File: src/rtl/serial_add_ctrl_pkg.sv
// Shared definitions for the bit-serial adder controller: FSM encodings and
// legal operand width bounds.
package serial_add_ctrl_pkg;

  localparam int WIDTH_MIN = 1;
  localparam int WIDTH_MAX = 32;

  typedef enum logic [1:0] {
    IDLE    = 2'd0,
    RUN     = 2'd1,
    DONE_ST = 2'd2
  } state_t;

  // Bit counter runs 0..WIDTH-1 and must not wrap within one operation.
  function automatic int cnt_bits(input int width);
    return $clog2(width) + 1;
  endfunction

endpackage

File: src/rtl/serial_add_ctrl_if.sv
// Start/busy/done handshake and operand/result bus between an issuer (master)
// and the serial adder controller (slave).
interface serial_add_ctrl_if #(
  parameter int WIDTH = 4
);
  logic             start;
  logic [WIDTH-1:0] a;
  logic [WIDTH-1:0] b;
  logic             cin;
  logic             busy;
  logic             done;
  logic [WIDTH-1:0] sum;
  logic             cout;

  modport master (
    output start, a, b, cin,
    input  busy, done, sum, cout
  );

  modport slave (
    input  start, a, b, cin,
    output busy, done, sum, cout
  );
endinterface

File: src/rtl/serial_add_ctrl_hw3p2.sv
// Single full-adder cell; the controller time-multiplexes it across all bit
// positions.
module hw3p2 (
  input  logic a,
  input  logic b,
  input  logic cin,
  output logic s,
  output logic cout
);
  assign s    = a ^ b ^ cin;
  assign cout = (a & b) | (cin & (a ^ b));
endmodule

File: src/rtl/serial_add_ctrl.sv
// Bit-serial adder controller: feeds one full adder LSB first for WIDTH cycles,
// then publishes {cout,sum} with a one-cycle done pulse.
module serial_add_ctrl
  import serial_add_ctrl_pkg::*;
#(
  parameter int WIDTH = 4
) (
  input  logic              clk,
  input  logic              rst,
  serial_add_ctrl_if.slave  bus
);

  localparam int CW = cnt_bits(WIDTH);

  if (WIDTH < WIDTH_MIN || WIDTH > WIDTH_MAX) begin : g_width_check
    $error("serial_add_ctrl: WIDTH out of range");
  end

  state_t           state_reg;
  state_t           state_next;
  logic [WIDTH-1:0] a_sh_reg;
  logic [WIDTH-1:0] b_sh_reg;
  logic [WIDTH-1:0] sum_sh_reg;
  logic [WIDTH-1:0] sum_sh_next;
  logic [WIDTH-1:0] sum_reg;
  logic             cout_reg;
  logic             c_reg;
  logic [CW-1:0]    cnt_reg;
  logic             fa_s;
  logic             fa_cout;
  logic             accept;
  logic             last_bit;

  hw3p2 u_fa (
    .a    (a_sh_reg[0]),
    .b    (b_sh_reg[0]),
    .cin  (c_reg),
    .s    (fa_s),
    .cout (fa_cout)
  );

  // New sum bit enters at the MSB; written as a shift so WIDTH=1 needs no special case.
  assign sum_sh_next = (sum_sh_reg >> 1) | (WIDTH'(fa_s) << (WIDTH - 1));
  assign accept      = bus.start && (state_reg == IDLE || state_reg == DONE_ST);
  assign last_bit    = (cnt_reg == CW'(WIDTH - 1));

  always_ff @(posedge clk or posedge rst) begin
    if (rst) begin
      state_reg <= IDLE;
    end else begin
      state_reg <= state_next;
    end
  end

  always_comb begin
    state_next = IDLE;
    case (state_reg)
      IDLE:    state_next = bus.start ? RUN : IDLE;
      RUN:     state_next = last_bit ? DONE_ST : RUN;
      DONE_ST: state_next = bus.start ? RUN : IDLE;
      default: state_next = IDLE;
    endcase
  end

  always_comb begin
    bus.busy = (state_reg == RUN);
    bus.done = (state_reg == DONE_ST);
  end

  always_ff @(posedge clk or posedge rst) begin
    if (rst) begin
      a_sh_reg   <= '0;
      b_sh_reg   <= '0;
      sum_sh_reg <= '0;
      c_reg      <= 1'b0;
      cnt_reg    <= '0;
      sum_reg    <= '0;
      cout_reg   <= 1'b0;
    end else if (accept) begin
      a_sh_reg <= bus.a;
      b_sh_reg <= bus.b;
      c_reg    <= bus.cin;
      cnt_reg  <= '0;
    end else if (state_reg == RUN) begin
      a_sh_reg   <= a_sh_reg >> 1;
      b_sh_reg   <= b_sh_reg >> 1;
      sum_sh_reg <= sum_sh_next;
      c_reg      <= fa_cout;
      cnt_reg    <= cnt_reg + CW'(1);
      // Result is published only once complete, never bit by bit.
      if (last_bit) begin
        sum_reg  <= sum_sh_next;
        cout_reg <= fa_cout;
      end
    end
  end

  assign bus.sum  = sum_reg;
  assign bus.cout = cout_reg;

endmodule

File: src/flat_wrapper.sv
// flat-port wrapper written by rule: the top's interface ports become plain ports
module serial_add_ctrl_flat import serial_add_ctrl_pkg::*;
#(
  parameter int WIDTH = 4
)
  (clk, rst, bus_start, bus_a, bus_b, bus_cin, bus_busy, bus_done, bus_sum, bus_cout);
  serial_add_ctrl_if #(.WIDTH(WIDTH)) bus_i ();
  input  logic clk;
  input  logic rst;
  input wire logic [$bits(bus_i.start)-1:0] bus_start;
  input wire logic [$bits(bus_i.a)-1:0] bus_a;
  input wire logic [$bits(bus_i.b)-1:0] bus_b;
  input wire logic [$bits(bus_i.cin)-1:0] bus_cin;
  output wire logic [$bits(bus_i.busy)-1:0] bus_busy;
  output wire logic [$bits(bus_i.done)-1:0] bus_done;
  output wire logic [$bits(bus_i.sum)-1:0] bus_sum;
  output wire logic [$bits(bus_i.cout)-1:0] bus_cout;
  assign bus_i.start = bus_start;
  assign bus_i.a = bus_a;
  assign bus_i.b = bus_b;
  assign bus_i.cin = bus_cin;
  assign bus_busy = bus_i.busy;
  assign bus_done = bus_i.done;
  assign bus_sum = bus_i.sum;
  assign bus_cout = bus_i.cout;
  serial_add_ctrl #(.WIDTH(WIDTH)) u_core (.clk(clk), .rst(rst), .bus(bus_i));
endmodule
File: config.mk
export PLATFORM = ihp-sg13g2
export DESIGN_NAME = serial_add_ctrl_flat
export DESIGN_NICKNAME = d
export VERILOG_FILES = /design/src/rtl/serial_add_ctrl_pkg.sv /design/src/rtl/serial_add_ctrl_if.sv /design/src/rtl/serial_add_ctrl_hw3p2.sv /design/src/rtl/serial_add_ctrl.sv /design/src/flat_wrapper.sv
export SDC_FILE = /design/constraint.sdc
export NUM_CORES = 1
export LEC_CHECK = 0
export BUFFER_PORTS_ARGS = -buffer_cell sg13g2_buf_1
export CELL_PAD_IN_SITES_DETAIL_PLACEMENT = 0
export CELL_PAD_IN_SITES_GLOBAL_PLACEMENT = 1
export CORE_AREA = 30 30 101 104
export DETAILED_ROUTE_END_ITERATION = 8
export DIE_AREA = 0 0 131 134
export PLACE_DENSITY_LB_ADDON = 0.08
export SYNTH_ARGS = -nofsm -noshare
export SYNTH_HDL_FRONTEND = slang
export SYNTH_SLANG_ARGS = --single-unit
File: constraint.sdc
create_clock -name clk -period 1.2 [get_ports clk]
set_clock_uncertainty 0.1 [all_clocks]
set_input_delay 0.06 -clock clk [delete_from_list [all_inputs] [get_ports clk]]
set_output_delay 0.06 -clock clk [all_outputs]
set_load 0.005 [all_outputs]
File: ihp-sg13g2_excerpts/config.mk
# From ihp-sg13g2/config.mk (excerpt)
# The design's config.mk overrides what is set with ?=.
export DONT_USE_CELLS += \
sg13g2_lgcp_1 \
sg13g2_sighold \
sg13g2_slgcp_1 \
sg13g2_dfrbp_2
export IO_PLACER_V ?= Metal2
export IO_PLACER_H ?= Metal3
export CORE_MARGIN ?= 17.5
export PLACE_DENSITY ?= 0.65
export MIN_ROUTING_LAYER    ?= Metal2
export MAX_ROUTING_LAYER    ?= Metal5
File: ihp-sg13g2_excerpts/tech.lef
# From ihp-sg13g2/lef/sg13g2_tech.lef (excerpt)
LAYER Metal2
  TYPE ROUTING ;
  DIRECTION VERTICAL ;
  PITCH 0.48 ;
  WIDTH 0.20 ;
END Metal2
LAYER Metal3
  TYPE ROUTING ;
  DIRECTION HORIZONTAL ;
  PITCH 0.42 ;
  WIDTH 0.20 ;
END Metal3
LAYER Metal4
  TYPE ROUTING ;
  DIRECTION VERTICAL ;
  PITCH 0.48 ;
  WIDTH 0.20 ;
END Metal4
LAYER Metal5
  TYPE ROUTING ;
  DIRECTION HORIZONTAL ;
  PITCH 0.42 ;
  WIDTH 0.20 ;
END Metal5
# From ihp-sg13g2/lef/sg13g2_stdcell.lef (excerpt)
SITE CoreSite
  CLASS CORE ;
  SIZE 0.48 BY 3.78 ;
END CoreSite
File: ihp-sg13g2_excerpts/setRC.tcl
# From ihp-sg13g2/setRC.tcl (excerpt)
# Resistance in kohm and capacitance in pF, per um of wire. Final timing uses extracted values instead.
set_layer_rc -layer Metal2 -resistance 2.53519E-03 -capacitance 1.69121E-04
set_layer_rc -layer Metal3 -resistance 1.54329E-03 -capacitance 1.82832E-04
set_layer_rc -layer Metal4 -resistance 6.31424E-04 -capacitance 1.66454E-04
set_layer_rc -layer Metal5 -resistance 6.84051E-04 -capacitance 8.57431E-05
set_wire_rc -signal -resistance 2.07259E-03 -capacitance 1.73072E-04
set_wire_rc -clock -resistance 2.48603E-03 -capacitance 1.44812E-04
File: ihp-sg13g2_excerpts/cells.lib
/* Parts of the Liberty data used for synthesis and timing (excerpt, values as in the source). It
   holds, for a selection of cell families, the type with the most total area after synthesis (run
   1). Some cells of the worst setup path after layout (run 1) are included. Delay tables are given
   for some arcs of that path. Where several tables fit an arc's edges, the slowest sets its delay;
   tables that set no delay on this path are left out. Further tables are examples, with their first
   few index points only. Other cells, attributes and tables are omitted. */
/* ihp-sg13g2/lib/sg13g2_stdcell_typ_1p20V_25C.lib */
library (sg13g2_stdcell_typ_1p20V_25C) {
  delay_model : table_lookup;
  capacitive_load_unit (1,pf);
  leakage_power_unit : "1pW";
  time_unit : "1ns";
  voltage_unit : "1V";
  nom_temperature : 25;
  nom_voltage : 1.2;
  operating_conditions (sg13g2_stdcell_typ_1p20V_25C) {
    process : 1;
    temperature : 25;
    voltage : 1.2;
  }
  lu_table_template (TIMING_DELAY_7x7ds1) {
    variable_1 : input_net_transition;
    variable_2 : total_output_net_capacitance;
  }
  power_lut_template (passive_POWER_7x1ds1) {
    variable_1 : input_transition_time;
  }
  cell (sg13g2_a21o_1) {
    area : 12.7008;
    pin (X) {
      direction : "output";
      function : "((A1*A2)+B1)";
      max_capacitance : 0.3;
      timing () {
        related_pin : "A2";
        timing_sense : positive_unate;
        timing_type : combinational;
        when : "!B1";
        cell_fall (TIMING_DELAY_7x7ds1) {
          index_1 ("0.0186, 0.0966, 0.174, 0.3294, 0.6408, 1.263, 2.5074");
          index_2 ("0.001, 0.0234, 0.039, 0.0648, 0.108, 0.18, 0.3");
          values ( \
            "0.100553, 0.165033, 0.201213, 0.259171, 0.355489, 0.515701, 0.782203", \
            "0.131804, 0.196942, 0.23306, 0.291116, 0.387456, 0.548023, 0.814058", \
            "0.153553, 0.220067, 0.256482, 0.31468, 0.411171, 0.57123, 0.837844", \
            "0.18601, 0.25557, 0.292401, 0.350942, 0.447564, 0.607951, 0.87445", \
            "0.229472, 0.306266, 0.343796, 0.40263, 0.499519, 0.660145, 0.926723", \
            "0.282862, 0.371853, 0.412092, 0.472445, 0.56862, 0.728643, 0.996356", \
            "0.351107, 0.459021, 0.503041, 0.567354, 0.664991, 0.826321, 1.09324" \
          );
        }
      }
    }
    pin (A1) {
      direction : "input";
      capacitance : 0.00271758;
      rise_capacitance : 0.00270998;
      fall_capacitance : 0.00272519;
    }
    pin (A2) {
      direction : "input";
      capacitance : 0.00280734;
      rise_capacitance : 0.00285139;
      fall_capacitance : 0.00276328;
    }
    pin (B1) {
      direction : "input";
      capacitance : 0.00263163;
      rise_capacitance : 0.00269596;
      fall_capacitance : 0.00256731;
    }
  }
  cell (sg13g2_a22oi_1) {
    area : 10.8486;
    cell_leakage_power : 138.865;
    pin (Y) {
      direction : "output";
      function : "!((A1*A2)+(B1*B2))";
      max_capacitance : 0.3;
    }
    pin (A1) {
      direction : "input";
      capacitance : 0.00310361;
      rise_capacitance : 0.00308057;
      fall_capacitance : 0.00312665;
    }
    pin (A2) {
      direction : "input";
      capacitance : 0.00309569;
      rise_capacitance : 0.00314706;
      fall_capacitance : 0.00304433;
    }
    pin (B1) {
      direction : "input";
      capacitance : 0.00303787;
      rise_capacitance : 0.00317505;
      fall_capacitance : 0.0029007;
    }
    pin (B2) {
      direction : "input";
      capacitance : 0.00301539;
      rise_capacitance : 0.00307879;
      fall_capacitance : 0.002952;
    }
  }
  cell (sg13g2_dfrbpq_1) {
    area : 48.9888;
    cell_leakage_power : 510.516;
    pin (Q) {
      direction : "output";
      function : "IQ";
      max_capacitance : 0.3;
    }
    pin (CLK) {
      direction : "input";
      capacitance : 0.00276968;
      rise_capacitance : 0.00296935;
      fall_capacitance : 0.00253673;
      internal_power () {
        rise_power (passive_POWER_7x1ds1) {
          index_1 ("0.0186, 0.0966");
          values ( \
            "0.0110468, 0.0106605" \
          );
        }
      }
    }
    pin (D) {
      direction : "input";
      capacitance : 0.00141962;
      rise_capacitance : 0.00140953;
      fall_capacitance : 0.00142972;
    }
    pin (RESET_B) {
      direction : "input";
      capacitance : 0.00508666;
      rise_capacitance : 0.00509659;
      fall_capacitance : 0.00507838;
    }
    ff (IQ,IQN) {
      clear : "RESET_B'";
      clocked_on : "CLK";
      next_state : "D";
    }
  }
  cell (sg13g2_dlygate4sd3_1) {
    area : 16.3296;
    pin (X) {
      direction : "output";
      function : "A";
      max_capacitance : 0.3;
      timing () {
        related_pin : "A";
        timing_sense : positive_unate;
        timing_type : combinational;
        cell_rise (TIMING_DELAY_7x7ds1) {
          index_1 ("0.0186, 0.0966, 0.174, 0.3294, 0.6408, 1.263, 2.5074");
          index_2 ("0.001, 0.0234, 0.039, 0.0648, 0.108, 0.18, 0.3");
          values ( \
            "0.345051, 0.422955, 0.467798, 0.540285, 0.660611, 0.859992, 1.19218", \
            "0.385669, 0.463611, 0.508373, 0.581009, 0.70106, 0.900757, 1.23277", \
            "0.415674, 0.493533, 0.53849, 0.610883, 0.731079, 0.930462, 1.26296", \
            "0.461351, 0.539393, 0.584227, 0.656789, 0.776793, 0.976513, 1.30874", \
            "0.528205, 0.60632, 0.651133, 0.723748, 0.843957, 1.04332, 1.37549", \
            "0.623385, 0.701443, 0.746487, 0.818748, 0.938895, 1.13876, 1.4709", \
            "0.743936, 0.822147, 0.867085, 0.939523, 1.05976, 1.25922, 1.59155" \
          );
        }
      }
    }
    pin (A) {
      direction : "input";
      capacitance : 0.00150175;
      rise_capacitance : 0.00148316;
      fall_capacitance : 0.00152035;
    }
  }
  cell (sg13g2_inv_1) {
    area : 5.4432;
    cell_leakage_power : 63.0032;
    pin (Y) {
      direction : "output";
      function : "!(A)";
      max_capacitance : 0.3;
    }
    pin (A) {
      direction : "input";
      capacitance : 0.00286745;
      rise_capacitance : 0.0029192;
      fall_capacitance : 0.00281571;
    }
  }
  cell (sg13g2_mux2_1) {
    area : 18.144;
    cell_leakage_power : 246.339;
    pin (X) {
      direction : "output";
      function : "(!S*A0)+(S*A1)";
      max_capacitance : 0.3;
    }
    pin (A0) {
      direction : "input";
      capacitance : 0.00278055;
      rise_capacitance : 0.00282301;
      fall_capacitance : 0.00273808;
    }
    pin (A1) {
      direction : "input";
      capacitance : 0.00288461;
      rise_capacitance : 0.0029269;
      fall_capacitance : 0.00284232;
    }
    pin (S) {
      direction : "input";
      capacitance : 0.00505031;
      rise_capacitance : 0.00509659;
      fall_capacitance : 0.00500403;
    }
  }
  cell (sg13g2_nor2b_1) {
    area : 9.072;
    pin (Y) {
      direction : "output";
      function : "!(A+!B_N)";
      max_capacitance : 0.3;
      timing () {
        related_pin : "B_N";
        timing_sense : positive_unate;
        timing_type : combinational;
        cell_rise (TIMING_DELAY_7x7ds1) {
          index_1 ("0.0186, 0.0966, 0.174, 0.3294, 0.6408, 1.263, 2.5074");
          index_2 ("0.001, 0.0234, 0.039, 0.0648, 0.108, 0.18, 0.3");
          values ( \
            "0.0718906, 0.203199, 0.292994, 0.441362, 0.689935, 1.10338, 1.79305", \
            "0.105429, 0.236985, 0.327056, 0.475574, 0.724119, 1.13847, 1.82787", \
            "0.126989, 0.258726, 0.348764, 0.49739, 0.746092, 1.15988, 1.85035", \
            "0.15766, 0.290193, 0.380441, 0.529099, 0.777586, 1.19165, 1.88131", \
            "0.199678, 0.335331, 0.425212, 0.574097, 0.822785, 1.23694, 1.92687", \
            "0.257633, 0.399417, 0.489182, 0.638048, 0.887326, 1.3009, 1.99071", \
            "0.33249, 0.488753, 0.578974, 0.728364, 0.977157, 1.39116, 2.08124" \
          );
        }
      }
    }
    pin (A) {
      direction : "input";
      capacitance : 0.00292348;
      rise_capacitance : 0.00299738;
      fall_capacitance : 0.00284958;
    }
    pin (B_N) {
      direction : "input";
      capacitance : 0.00226593;
      rise_capacitance : 0.00229613;
      fall_capacitance : 0.00223574;
    }
  }
  cell (sg13g2_o21ai_1) {
    area : 9.072;
    cell_leakage_power : 126.64;
    pin (Y) {
      direction : "output";
      function : "!((A1+A2)*B1)";
      max_capacitance : 0.3;
    }
    pin (A1) {
      direction : "input";
      capacitance : 0.00337155;
      rise_capacitance : 0.00346418;
      fall_capacitance : 0.00327892;
    }
    pin (A2) {
      direction : "input";
      capacitance : 0.0033406;
      rise_capacitance : 0.00352754;
      fall_capacitance : 0.00315366;
    }
    pin (B1) {
      direction : "input";
      capacitance : 0.00320963;
      rise_capacitance : 0.00329962;
      fall_capacitance : 0.00311964;
    }
  }
}
### Word level (Yosys, flattened, before mapping)

Cells that the tools add are included.

* $add $sub $neg: 1
* muxes and demuxes: 11
* equality and inequality tests: 3
* bitwise operators: 7
* reductions and logical operators: 7

Operators with widths (count)
* two-way mux 4 bit: 4
* two-way mux 3 bit: 2
* bitwise OR 3 x 4 -> 4 bit: 1
* case mux 2 bit (2 select lines): 1
* adder 3 x 1 -> 3 bit, second input constant: 1
* equality test 3 x 2 -> 1 bit, second input constant: 1
* two-way mux 1 bit: 3
* AND reduction 3 bit: 1
* AND 1 bit: 2
* equality test 2 x 1 -> 1 bit, second input constant: 1
* equality test 2 bit, second input constant: 1
* zero test 2 bit: 1
* two-way mux 2 bit: 1
* AND reduction 2 bit: 1
* nonzero test 2 bit: 1
* OR reduction 2 bit: 1
* bitwise XOR 1 bit: 2
* logical AND 1 bit: 1
* logical OR 1 bit: 1
* NOT 1 bit: 1
* bitwise OR 1 bit: 1

* logic and storage cells: 37
* input bits: 12
* register bits: 23

### Depth between registers and ports, before layout

Gate-level depths: netlist (run 1).

* word-level depth: 5
* gate-level depth with buffers: 5

### Modules after synthesis

Synthesis (run 1) repeated with hierarchy kept, for this count alone.

* cell total of the unflattened synthesis: 82
* area, all modules: 1719.9 um^2

By module, submodules not included
* serial_add_ctrl: cells each 77, area each 1667.3 um^2, times used 1
* hw3p2: cells each 5, area each 52.6 um^2, times used 1

### Least setup slack after synthesis (run 1)

OpenSTA, ideal clock, no wires.

* path type: reg-to-reg
* from: reg u_core.state_reg[1]
* to: reg u_core.sum_reg[3], in the netlist u_core.bus.sum[3]
* arrival time: 0.716 ns
* period minus slack after synthesis: 0.938 ns
* path slack: 0.262 ns
* path buffers: 0
* cell stages (with the launch flop): 4
* cells stage by stage: dfrbpq_1 nand2b_2 nor3_2 mux2_1

* cells in the longest elaborated chain, start to end: 5

Ends and longest elaborated chain
* start: declaration: RTL line serial_add_ctrl.sv:19 `state_t state_reg;`
* start signal: assignment: RTL line serial_add_ctrl.sv:51 `state_reg <= state_next;`
* equality test 2 bit or zero test 2 bit (tied branches): RTL line serial_add_ctrl.sv:44 `assign accept = bus.start && (state_reg == IDLE || state_reg == DONE_ST);`
* logical OR 1 bit: RTL line serial_add_ctrl.sv:44
* logical AND 1 bit: RTL line serial_add_ctrl.sv:44
* NOT 1 bit (no line)
* AND reduction 3 bit (no line) (*)
* end signal: assignment: RTL line serial_add_ctrl.sv:92 `sum_reg <= sum_sh_next;`
* end: declaration: RTL line serial_add_ctrl.sv:25 `logic [WIDTH-1:0] sum_reg;`

Every way passes the cells marked *; elsewhere a longest branch is shown, timed or not.
A chain may end at the register's enable or synchronous reset.

### Worst setup path after layout (run 1)

* from: in bus_start
* to: reg u_core.cnt_reg[2]

* cells in the longest elaborated chain, start to end: 2

Ends and longest elaborated chain
* start: declaration: RTL line flat_wrapper.sv:10 `input wire logic [$bits(bus_i.start)-1:0] bus_start;`
* logical AND 1 bit (*): RTL line serial_add_ctrl.sv:44
* two-way mux 3 bit or nonzero test 2 bit (tied branches)
* end signal: assignment: RTL line serial_add_ctrl.sv:89 `cnt_reg <= cnt_reg + CW'(1);`
* end: declaration: RTL line serial_add_ctrl.sv:28 `logic [CW-1:0] cnt_reg;`

Marks and branches as above.

### The excerpt's cells in the synthesized netlist (run 1)

Instances and area
* dfrbpq_1: count 22, area 1077.8 um^2
* mux2_1: count 8, area 145.2 um^2
* o21ai_1: count 9, area 81.6 um^2
* a22oi_1: count 6, area 65.1 um^2
* inv_1: count 10, area 54.4 um^2
* nor2b_1: count 2, area 18.1 um^2
* a21o_1: count 1, area 12.7 um^2
* other types (14): count 26, area 257.6 um^2
* total: count 84, area 1712.6 um^2

### Cell delays on the worst setup path of the routed design (run 1)

With extracted wires. A load is pins plus wire; the timer also models wire resistance, so a delay can differ from the table's value at that load.

* path type: input-to-reg
* input arrival: 0.0600 ns

Arc by arc
* dlygate4sd3_1: timing arc A -> X, edge in and out rise -> rise, wire delay to the input 0.0000 ns, input transition 0.0001 ns, load capacitance 0.0032 pF, cell delay 0.3432 ns, output arrival 0.4033 ns
* buf_1: timing arc A -> X, edge in and out rise -> rise, wire delay to the input 0.0000 ns, input transition 0.0354 ns, load capacitance 0.0086 pF, cell delay 0.0792 ns, output arrival 0.4825 ns
* nor2b_1: timing arc B_N -> Y, edge in and out rise -> rise, wire delay to the input 0.0001 ns, input transition 0.0441 ns, load capacitance 0.0285 pF, cell delay 0.2431 ns, output arrival 0.7257 ns
* buf_1: timing arc A -> X, edge in and out rise -> rise, wire delay to the input 0.0004 ns, input transition 0.2463 ns, load capacitance 0.0116 pF, cell delay 0.1496 ns, output arrival 0.8756 ns
* a21oi_1: timing arc B1 -> Y, edge in and out rise -> fall, wire delay to the input 0.0001 ns, input transition 0.0608 ns, load capacitance 0.0051 pF, cell delay 0.0460 ns, output arrival 0.9217 ns
* a21o_1: timing arc A2 -> X, edge in and out fall -> fall, wire delay to the input 0.0000 ns, input transition 0.0752 ns, load capacitance 0.0020 pF, cell delay 0.1262 ns, output arrival 1.0479 ns

* arrival time: 1.0479 ns
* data required time: 1.1768 ns
* path slack: 0.1289 ns

==> results of run 1 <==
==> power by group <==
| group | switching (mW) | internal [mW] |
|---|---|---|
| registers | 0.136 | 1.45 |
| logic | 0.322 | 0.356 |
| clock network | 0.158 | 0.158 |
==> worst max-delay path: stages <==
cell,delay (ns)
dlygate4sd3_1,0.34
buf_1,0.08
nor2b_1,0.24
buf_1,0.15
a21oi_1,0.05
a21o_1,0.13
==> final cells by class <==
type,count,area (um2),area share (%)
sequential,22,1078,50.13
multi-input combinational,50,564.3,26.24
timing repair buffer,35,370.1,17.22
clock buffer,5,72.58,3.376
inverter,10,54.43,2.532
clock inverter,2,10.89,0.5063
==> synthesized netlist by cell type (all sizes together) <==
cell type,n,area share [%]
a21oi,2,1.1
nor2b,2,1.1
nor2,4,1.7
dfrbpq,22,63
nand2,6,2.5
nand3,2,1.1
nor3,1,0.95
mux2,8,8.5
xor2,1,0.85
a22oi,6,3.8
xnor2,3,2.5
inv,10,3.2
and2,1,0.53
nand3b,1,0.74
o21ai,9,4.8
a21o,1,0.74
nand2b,2,1.4
or3,1,0.74
buf,2,0.95
==> how the worst max path moves through the flow <==
| stage | endpoint | cells after the start | slack [ns] |
|---|---|---|---|
| floorplan | u_core.bus.sum[3] | 3 | 0.26 |
| global placement | u_core.cnt_reg[2] | 5 | 0.18 |
| detailed placement | u_core.bus.cout | 3 | 0.14 |
| CTS | bus_busy | 4 | 0.10 |
| global route | bus_busy | 4 | 0.03 |
| finish | u_core.cnt_reg[2] | 6 | 0.13 |
==> metal layers <==
layer | vias up | part of all wire, % | GRT usage [%]
Metal1 | 379 | - | -
Metal4 | 0 | 0.23 | 0
Metal2 | 298 | 54 | 5.861
Metal3 | 4 | 46 | 4.340
Metal5 | - | 0 | 0
==> metrics by stage <==
step | util, % | worst slack (ns) | hold slack [ns]
final | 42.43 | 0.1289 | 0.1563
after floorplan | - | 0.2623 | 0.05557
after global routing | 42.43 | 0.03144 | 0.1855
after detailed placement | 37.56 | 0.1433 | 0.1210
after CTS | 42.43 | 0.1019 | 0.1713
after global placement | 37.56 | 0.1777 | 0.1158
==> cell families after synthesis <==
kind of cell              after synthesis
DFF                                    22
and+or+nand+nor                        20
AOI/OAI and AO/OA                      18
buffers and inverters                  12
muxes                                   8
xor gates and xnor gates                4
==> repair_timing <==
item,in CTS,in global routing
hold buffers,10,0
endpoints found under the hold margin,10,0
gates resized for setup,0,0
==> metrics.txt, run 1 <==
run status finished clean; worst min-delay path category in2async; compound-gate portion of the synthesized area 10.37%; Reg2Reg Depth 3; setup TNS 0 ns; ANT cells 0; CTS Sinks 22; Worst Setup Start Kind input pin; DRT antenna net count 0; most frequent cells in the layout buf_1, dfrbpq_1, inv_1; post-route cell area 0.002150 mm2; Max transition margin 89.00%; Routed Metal3 length 1383 um; Clk Latency, worst-skew pair 0.19 ns; RSZ-0062 raised after global routing false; Port Buffers 18; Cell Pwr Density 1200 mW/mm2; Post-CTS Repair Setup Buffers 0; placed standard-cell area 0.001903 mm2; Syn Inst Count 84; P&R area growth vs syn 25.53%; Clock Tree Buf Depth 2; Num CTS Buffers 5; Routed WL per cell 24.27 um; FF-to-FF End u_core.bus.sum[1]; initial antenna violation count 0; Seq/Total Area, Yosys 62.93%; CTS tree done; Die Y 134 um; fin cells 124; Die Width 131 um; well tap count 0; Max Cap Viol 0; post-synthesis mux area share 8.476%; CP Capture Type flip-flop; Final Wtd Congestion 0.4823; WL Metal4 7 um; Critical Path RT 1.18 ns; synthesized net count 96; H-tree depth 2; IO Pins 19; WP data arrival 1.05 ns; critical path type in2reg; Post-Syn Area 0.001713 mm2; DR iter-0 viols 20; largest family of logic cells by synthesized area simple AND/OR/NAND/NOR gates; Slew Limit Fails 0; drt pass-1 iters 2; Metal2 WL 1619 um; first-pass GRT wire length 4687 um; Max Clock Freq 0.9336 GHz; yosys warns 1; XOR/XNOR Fraction of Synth Area 3.390%; Worst-path clk slew 0.04 ns; Simple-Gate Fraction of Synth Area 10.70%; largest net degree at the start of global routing 9; die area 0.01755 mm2; r2r setup slk 0.14 ns; Cell Rows 19; vias 681; Final setup viols 0; Critical Path Source bus_start; syn avg cell area 20.39 um2; detailed-route DRC error count 0; FF-to-FF Start u_core.state_reg[0]; Initial Util 33.80%; Max Fanout on Critical Path 5; Cell variety after synth 21; Layout Nets 136; routed wire length 3009 um; CORE AREA 0.005068 mm2; Power Total 2.580 mW; Final Cycle Share 89.26%; Period minus WS final 1.071 ns; slew at the pin with the worst max-slew slack 0.2758 ns; total track usage 2.506%; Overflow after GRT 0; dpl cells 107; Fin. Hold Viols 0; drt via density 5.492; VDD IR max 3.427 mV; Lkg Pwr 193.2 nW; flops & latches, synth 22; max-fanout violation count 0; hpwl dp 2305 um; layout cell share with drive strength beyond 1 8.065%; CTS root buf buf_4; vias in the first global route 750; FILL cells 312
No activity file was read; power rests on OpenSTA's default activity.
==> inputs of run 2 (changes only) <==
==> constraint.sdc (replaced) <==
create_clock -name clk -period 1 [get_ports clk]
set_clock_uncertainty 0.1 [all_clocks]
set_input_delay 0.05 -clock clk [delete_from_list [all_inputs] [get_ports clk]]
set_output_delay 0.05 -clock clk [all_outputs]
set_load 0.005 [all_outputs]
==> metrics.txt, run 2 (synthesis results as in run 1) <==
Lkg Pwr 191.3 nW; Final setup viols 0; Worst path slowest cell dfrbpq_1; Final Cycle Share 94.80%; first-pass GRT wire length 4860 um; Power Total 3.249 mW; Overflow after GRT 0; hpwl dp 2395 um; Layout Nets 141; Worst-path clk slew 0.04 ns; Max Cap Viol 0; Clock Tree Buf Depth 2; Cell Rows 19; ANT cells 0; FF-to-FF Start u_core.state_reg[0]; Max transition margin 90.91%; CORE AREA 0.005068 mm2; Period minus WS final 0.9480 ns; Max Fanout on Critical Path 5; Num CTS Buffers 5; Clk Latency, worst-skew pair 0.19 ns; Routed WL per cell 24.03 um; Metal2 WL 1681 um; fin cells 129; detailed-route DRC error count 0; dpl cells 111; initial antenna violation count 0; Max Clock Freq 1.055 GHz; DR iter-0 viols 29; DRT antenna net count 0; Critical Path RT 0.97 ns; Initial Util 33.80%; Die Width 131 um; run status finished clean; leading cell type in the layout, fill and taps excluded buf_1; Final Util 43.93%; routed wire length 3100 um; Slew Limit Fails 0; drt via density 5.287; largest net degree at the start of global routing 9; max-fanout violation count 0; layout cell share with drive strength beyond 1 11.63%; slew at the pin with the worst max-slew slack 0.2280 ns; CTS root buf buf_4; WP data arrival 0.92 ns; Port Buffers 18; Critical Path Source u_core.state_reg[0]; delay-heaviest family, CP flip-flops; Die Y 134 um; crit path cell chain nand2b_2 > nor3_2 > buf_8 > mux2_1; vias 682; critical path type reg2reg; CTS Sinks 22; Fin. Hold Viols 0; total track usage 2.597%; Worst Setup Start Kind flip-flop; peak per-stage delay on the critical path 0.24 ns; VDD IR max 7.280 mV; CP Capture Type flip-flop; IO Pins 19; Routed Metal3 length 1400 um; Final Wtd Congestion 0.4845; Cell Pwr Density 1459 mW/mm2; H-tree depth 2; well tap count 0; most frequent cells in the layout buf_1, dfrbpq_1, inv_1; worst min-delay path category in2async; CTS tree done; P&R area growth vs syn 29.98%; WL Metal4 17 um; drt pass-1 iters 4; Crit path buffers/inverters 1; die area 0.01755 mm2; vias in the first global route 760
==> run 2: cell types whose count changed in the layout (fill, tap and decap cells not counted), sizes merged <==
cell,previous run,this run
buf,30,35
==> run 2: final timing paths <==
kind	end	slack [ns]	depth (start not counted)
min	u_core.b_sh_reg[0]	0.007	2
max in group asynchronous	u_core.bus.sum[3]	0.49	3
max reg2reg	u_core.bus.sum[2]	0.05	4
max	u_core.bus.sum[2]	0.05	4
min in group clk	u_core.b_sh_reg[3]	0.21	2
min reg2reg	u_core.b_sh_reg[3]	0.21	2
==> run 2: power breakdown <==
part | total (mW) | switching [mW] | internal, mW
Clock | 0.386 | 0.196 | 0.190
Combinational | 0.972 | 0.418 | 0.554
Sequential | 1.89 | 0.152 | 1.74
Total | 3.25 | 0.766 | 2.48
==> run 2: stage by stage <==
step                      hold slack, ns  area [um2]    TNS, ns  setup WS, ns
final                           0.007255        2226          0       0.05204
after global routing             0.02328        2226  -0.003316     -0.003316
after CTS                       0.005999        2206          0       0.01535
after detailed placement          0.1220        1945          0       0.05561
after global placement            0.1058        1945          0       0.08036
after floorplan                  0.04557        1713          0       0.06228
==> run 2: final cells by class <==
type | instances | area, um2
fillers | 303 | 2841
multi-input cells | 50 | 567.9
clock buffers | 5 | 72.58
flip-flops and latches | 22 | 1078
repair buffers | 40 | 440.9
clock inverters | 2 | 10.89
inverters | 10 | 56.25
==> run 2: what timing repair did <==
item,4_1_cts,5_1_grt
gates resized for setup,1,4
hold buffers,10,0
endpoints found under the setup margin,1,9
pin swaps,0,1
setup buffers,0,1
hold endpoints to repair,10,0
==> run 2: metal layers <==
layer / GRT usage, % / up-vias / share of wire (%)
Metal1: - / 389 / -
Metal2: 6.389 / 289 / 54
Metal3: 4.260 / 4 / 45
Metal4: 0 / 0 / 0.55
Metal5: 0 / - / 0
==> inputs of run 3 (changes only) <==
--- a/config.mk
+++ b/config.mk
@@ -8,10 +8,11 @@
 export BUFFER_PORTS_ARGS = -buffer_cell sg13g2_buf_1
 export CELL_PAD_IN_SITES_DETAIL_PLACEMENT = 0
 export CELL_PAD_IN_SITES_GLOBAL_PLACEMENT = 1
-export CORE_AREA = 30 30 101 104
+export CORE_AREA = 30 30 94 97
 export DETAILED_ROUTE_END_ITERATION = 8
-export DIE_AREA = 0 0 131 134
+export DIE_AREA = 0 0 124 127
 export PLACE_DENSITY_LB_ADDON = 0.08
+export REMOVE_ABC_BUFFERS = 1
 export SYNTH_ARGS = -nofsm -noshare
 export SYNTH_HDL_FRONTEND = slang
 export SYNTH_SLANG_ARGS = --single-unit
==> metrics.txt, run 3 (synthesis results as in run 1) <==
total track usage 2.825%; placed standard-cell area 0.001925 mm2; Final setup viols 0; Critical Path RT 0.98 ns; die area 0.01575 mm2; critical path type reg2reg; post-route cell area 0.002174 mm2; CP Capture Type flip-flop; RSZ-0062 raised after global routing true; run status finished clean; drt pass-1 iters 4; first-pass GRT wire length 4766 um; initial antenna violation count 0; delay-heaviest family, CP simple AND/OR/NAND/NOR gates; worst min-delay path category in2async; Port Buffers 18; DRT antenna net count 0; Max Fanout on Critical Path 5; Max transition margin 91.41%; FF-to-FF Start u_core.state_reg[1]; Initial Util 42.07%; Slew Limit Fails 0; CORE AREA 0.004072 mm2; FF/Latch Area 0.001081 mm2; CTS root buf buf_2; most frequent cells in the layout buf_1, dfrbpq_1, inv_1; Crit path buffers/inverters 1; layout cell share with drive strength beyond 1 13.28%; well tap count 0; DR iter-0 viols 27; Clk Latency, worst-skew pair 0.20 ns; Metal2 WL 1612 um; hpwl dp 2284 um; WP data arrival 0.95 ns; Clock Tree Buf Depth 2; P&R area growth vs syn 26.91%; largest net degree at the start of global routing 9; Final Wtd Congestion 0.4949; slew at the pin with the worst max-slew slack 0.2154 ns; IO Pins 19; vias in the first global route 767; Reg2Reg Depth 4; Routed Metal3 length 1379 um; Period minus WS final 0.9658 ns; FF-to-FF End u_core.bus.sum[3]; Max Cap Viol 0; Routed WL per cell 23.49 um; Die Y 127 um; Lkg Pwr 130.5 nW; Hold Slack 0.1189 ns; CTS tree done; vias 680; Final Cycle Share 96.58%; drt via density 5.313; max-fanout violation count 0; H-tree depth 2; ANT cells 0; Worst path slowest cell dfrbpq_2; Num CTS Buffers 5; leading cell type in the layout, fill and taps excluded buf_1; VDD IR max 6.382 mV; WL Metal4 15 um; Overflow after GRT 0; multi-input logic area 564.3 um2; Worst Setup Start Kind flip-flop; r2r setup slk 0.03 ns; Max Clock Freq 1.035 GHz; crit path cell chain nand2b_2 > nor3_2 > buf_8 > mux2_1; detailed-route DRC error count 0; Fin. Hold Viols 0; Die Width 124 um; Layout Nets 140; FILL cells 229; Worst-path clk slew 0.07 ns; CTS Sinks 22; routed wire length 3007 um; peak per-stage delay on the critical path 0.21 ns; Cell Pwr Density 1427 mW/mm2; Cell Rows 17
==> run 3: cell count changes in the layout (fill, tap and decap cells not counted), moves of 2 or more <==
cell      previous run  this run
buf_2                2        10
buf_1               24        22
buf_4                6         0
dfrbpq_2             0         2
dfrbpq_1            22        20
==> run 3: area by class of cell <==
class | instances | share of cell area (%)
multi-input combinational | 50 | 25.96
clock buffer | 5 | 2.087
inverter | 10 | 2.588
timing repair buffer | 39 | 19.12
clock inverter | 2 | 0.5008
sequential | 22 | 49.75
==> run 3: where the power goes <==
part / internal, mW / switching, mW
combinational: 0.512 / 0.416
sequential: 1.74 / 0.151
clock: 0.106 / 0.179
==> run 3: through the flow <==
stage / TNS (ns) / cells / setup WS, ns / power, mW / util [%]
after floorplan: 0 / 82 / 0.06228 / 2.446 / -
after global placement: 0 / 110 / 0.06566 / 2.768 / 47.28
after detailed placement: 0 / 110 / 0.02603 / 2.777 / 47.28
after CTS: 0 / 127 / 0.009360 / 3.098 / 52.85
after global routing: -0.08933 / 128 / -0.01997 / 3.291 / 53.39
final: 0 / 128 / 0.03424 / 3.102 / 53.39
==> run 3: worst register-to-register path, stage by stage, from the launching register on <==
cell,delay (ns)
dfrbpq_2,0.21
nand2b_2,0.14
nor3_2,0.13
buf_8,0.12
mux2_1,0.15
==> run 3: repair_timing <==
action | 4_1_cts | 5_1_grt
hold buffers | 10 | 0
setup buffers | 0 | 1
endpoints found under the setup margin | 4 | 7
endpoints found under the hold margin | 10 | 0
resized for setup | 2 | 4
pin swaps | 1 | 0
==> run 3: how the worst max path moves through the flow <==
stage	from	endpoint	depth (start not counted)
final	u_core.state_reg[1]	u_core.bus.sum[3]	4
after global routing	u_core.state_reg[1]	u_core.bus.sum[3]	4
after CTS	u_core.state_reg[1]	bus_busy	4
after detailed placement	u_core.state_reg[1]	u_core.bus.sum[3]	4
after global placement	u_core.state_reg[0]	u_core.bus.sum[3]	4
after floorplan	u_core.state_reg[1]	u_core.bus.sum[3]	3
==> run 3: metal layers <==
| metal | global-route usage, % | part of all wire (%) | vias up |
|---|---|---|---|
| Metal5 | 0 | 0 | - |
| Metal4 | 0 | 0.50 | 0 |
| Metal3 | 4.855 | 46 | 5 |
| Metal2 | 6.659 | 54 | 290 |
| Metal1 | - | - | 385 |
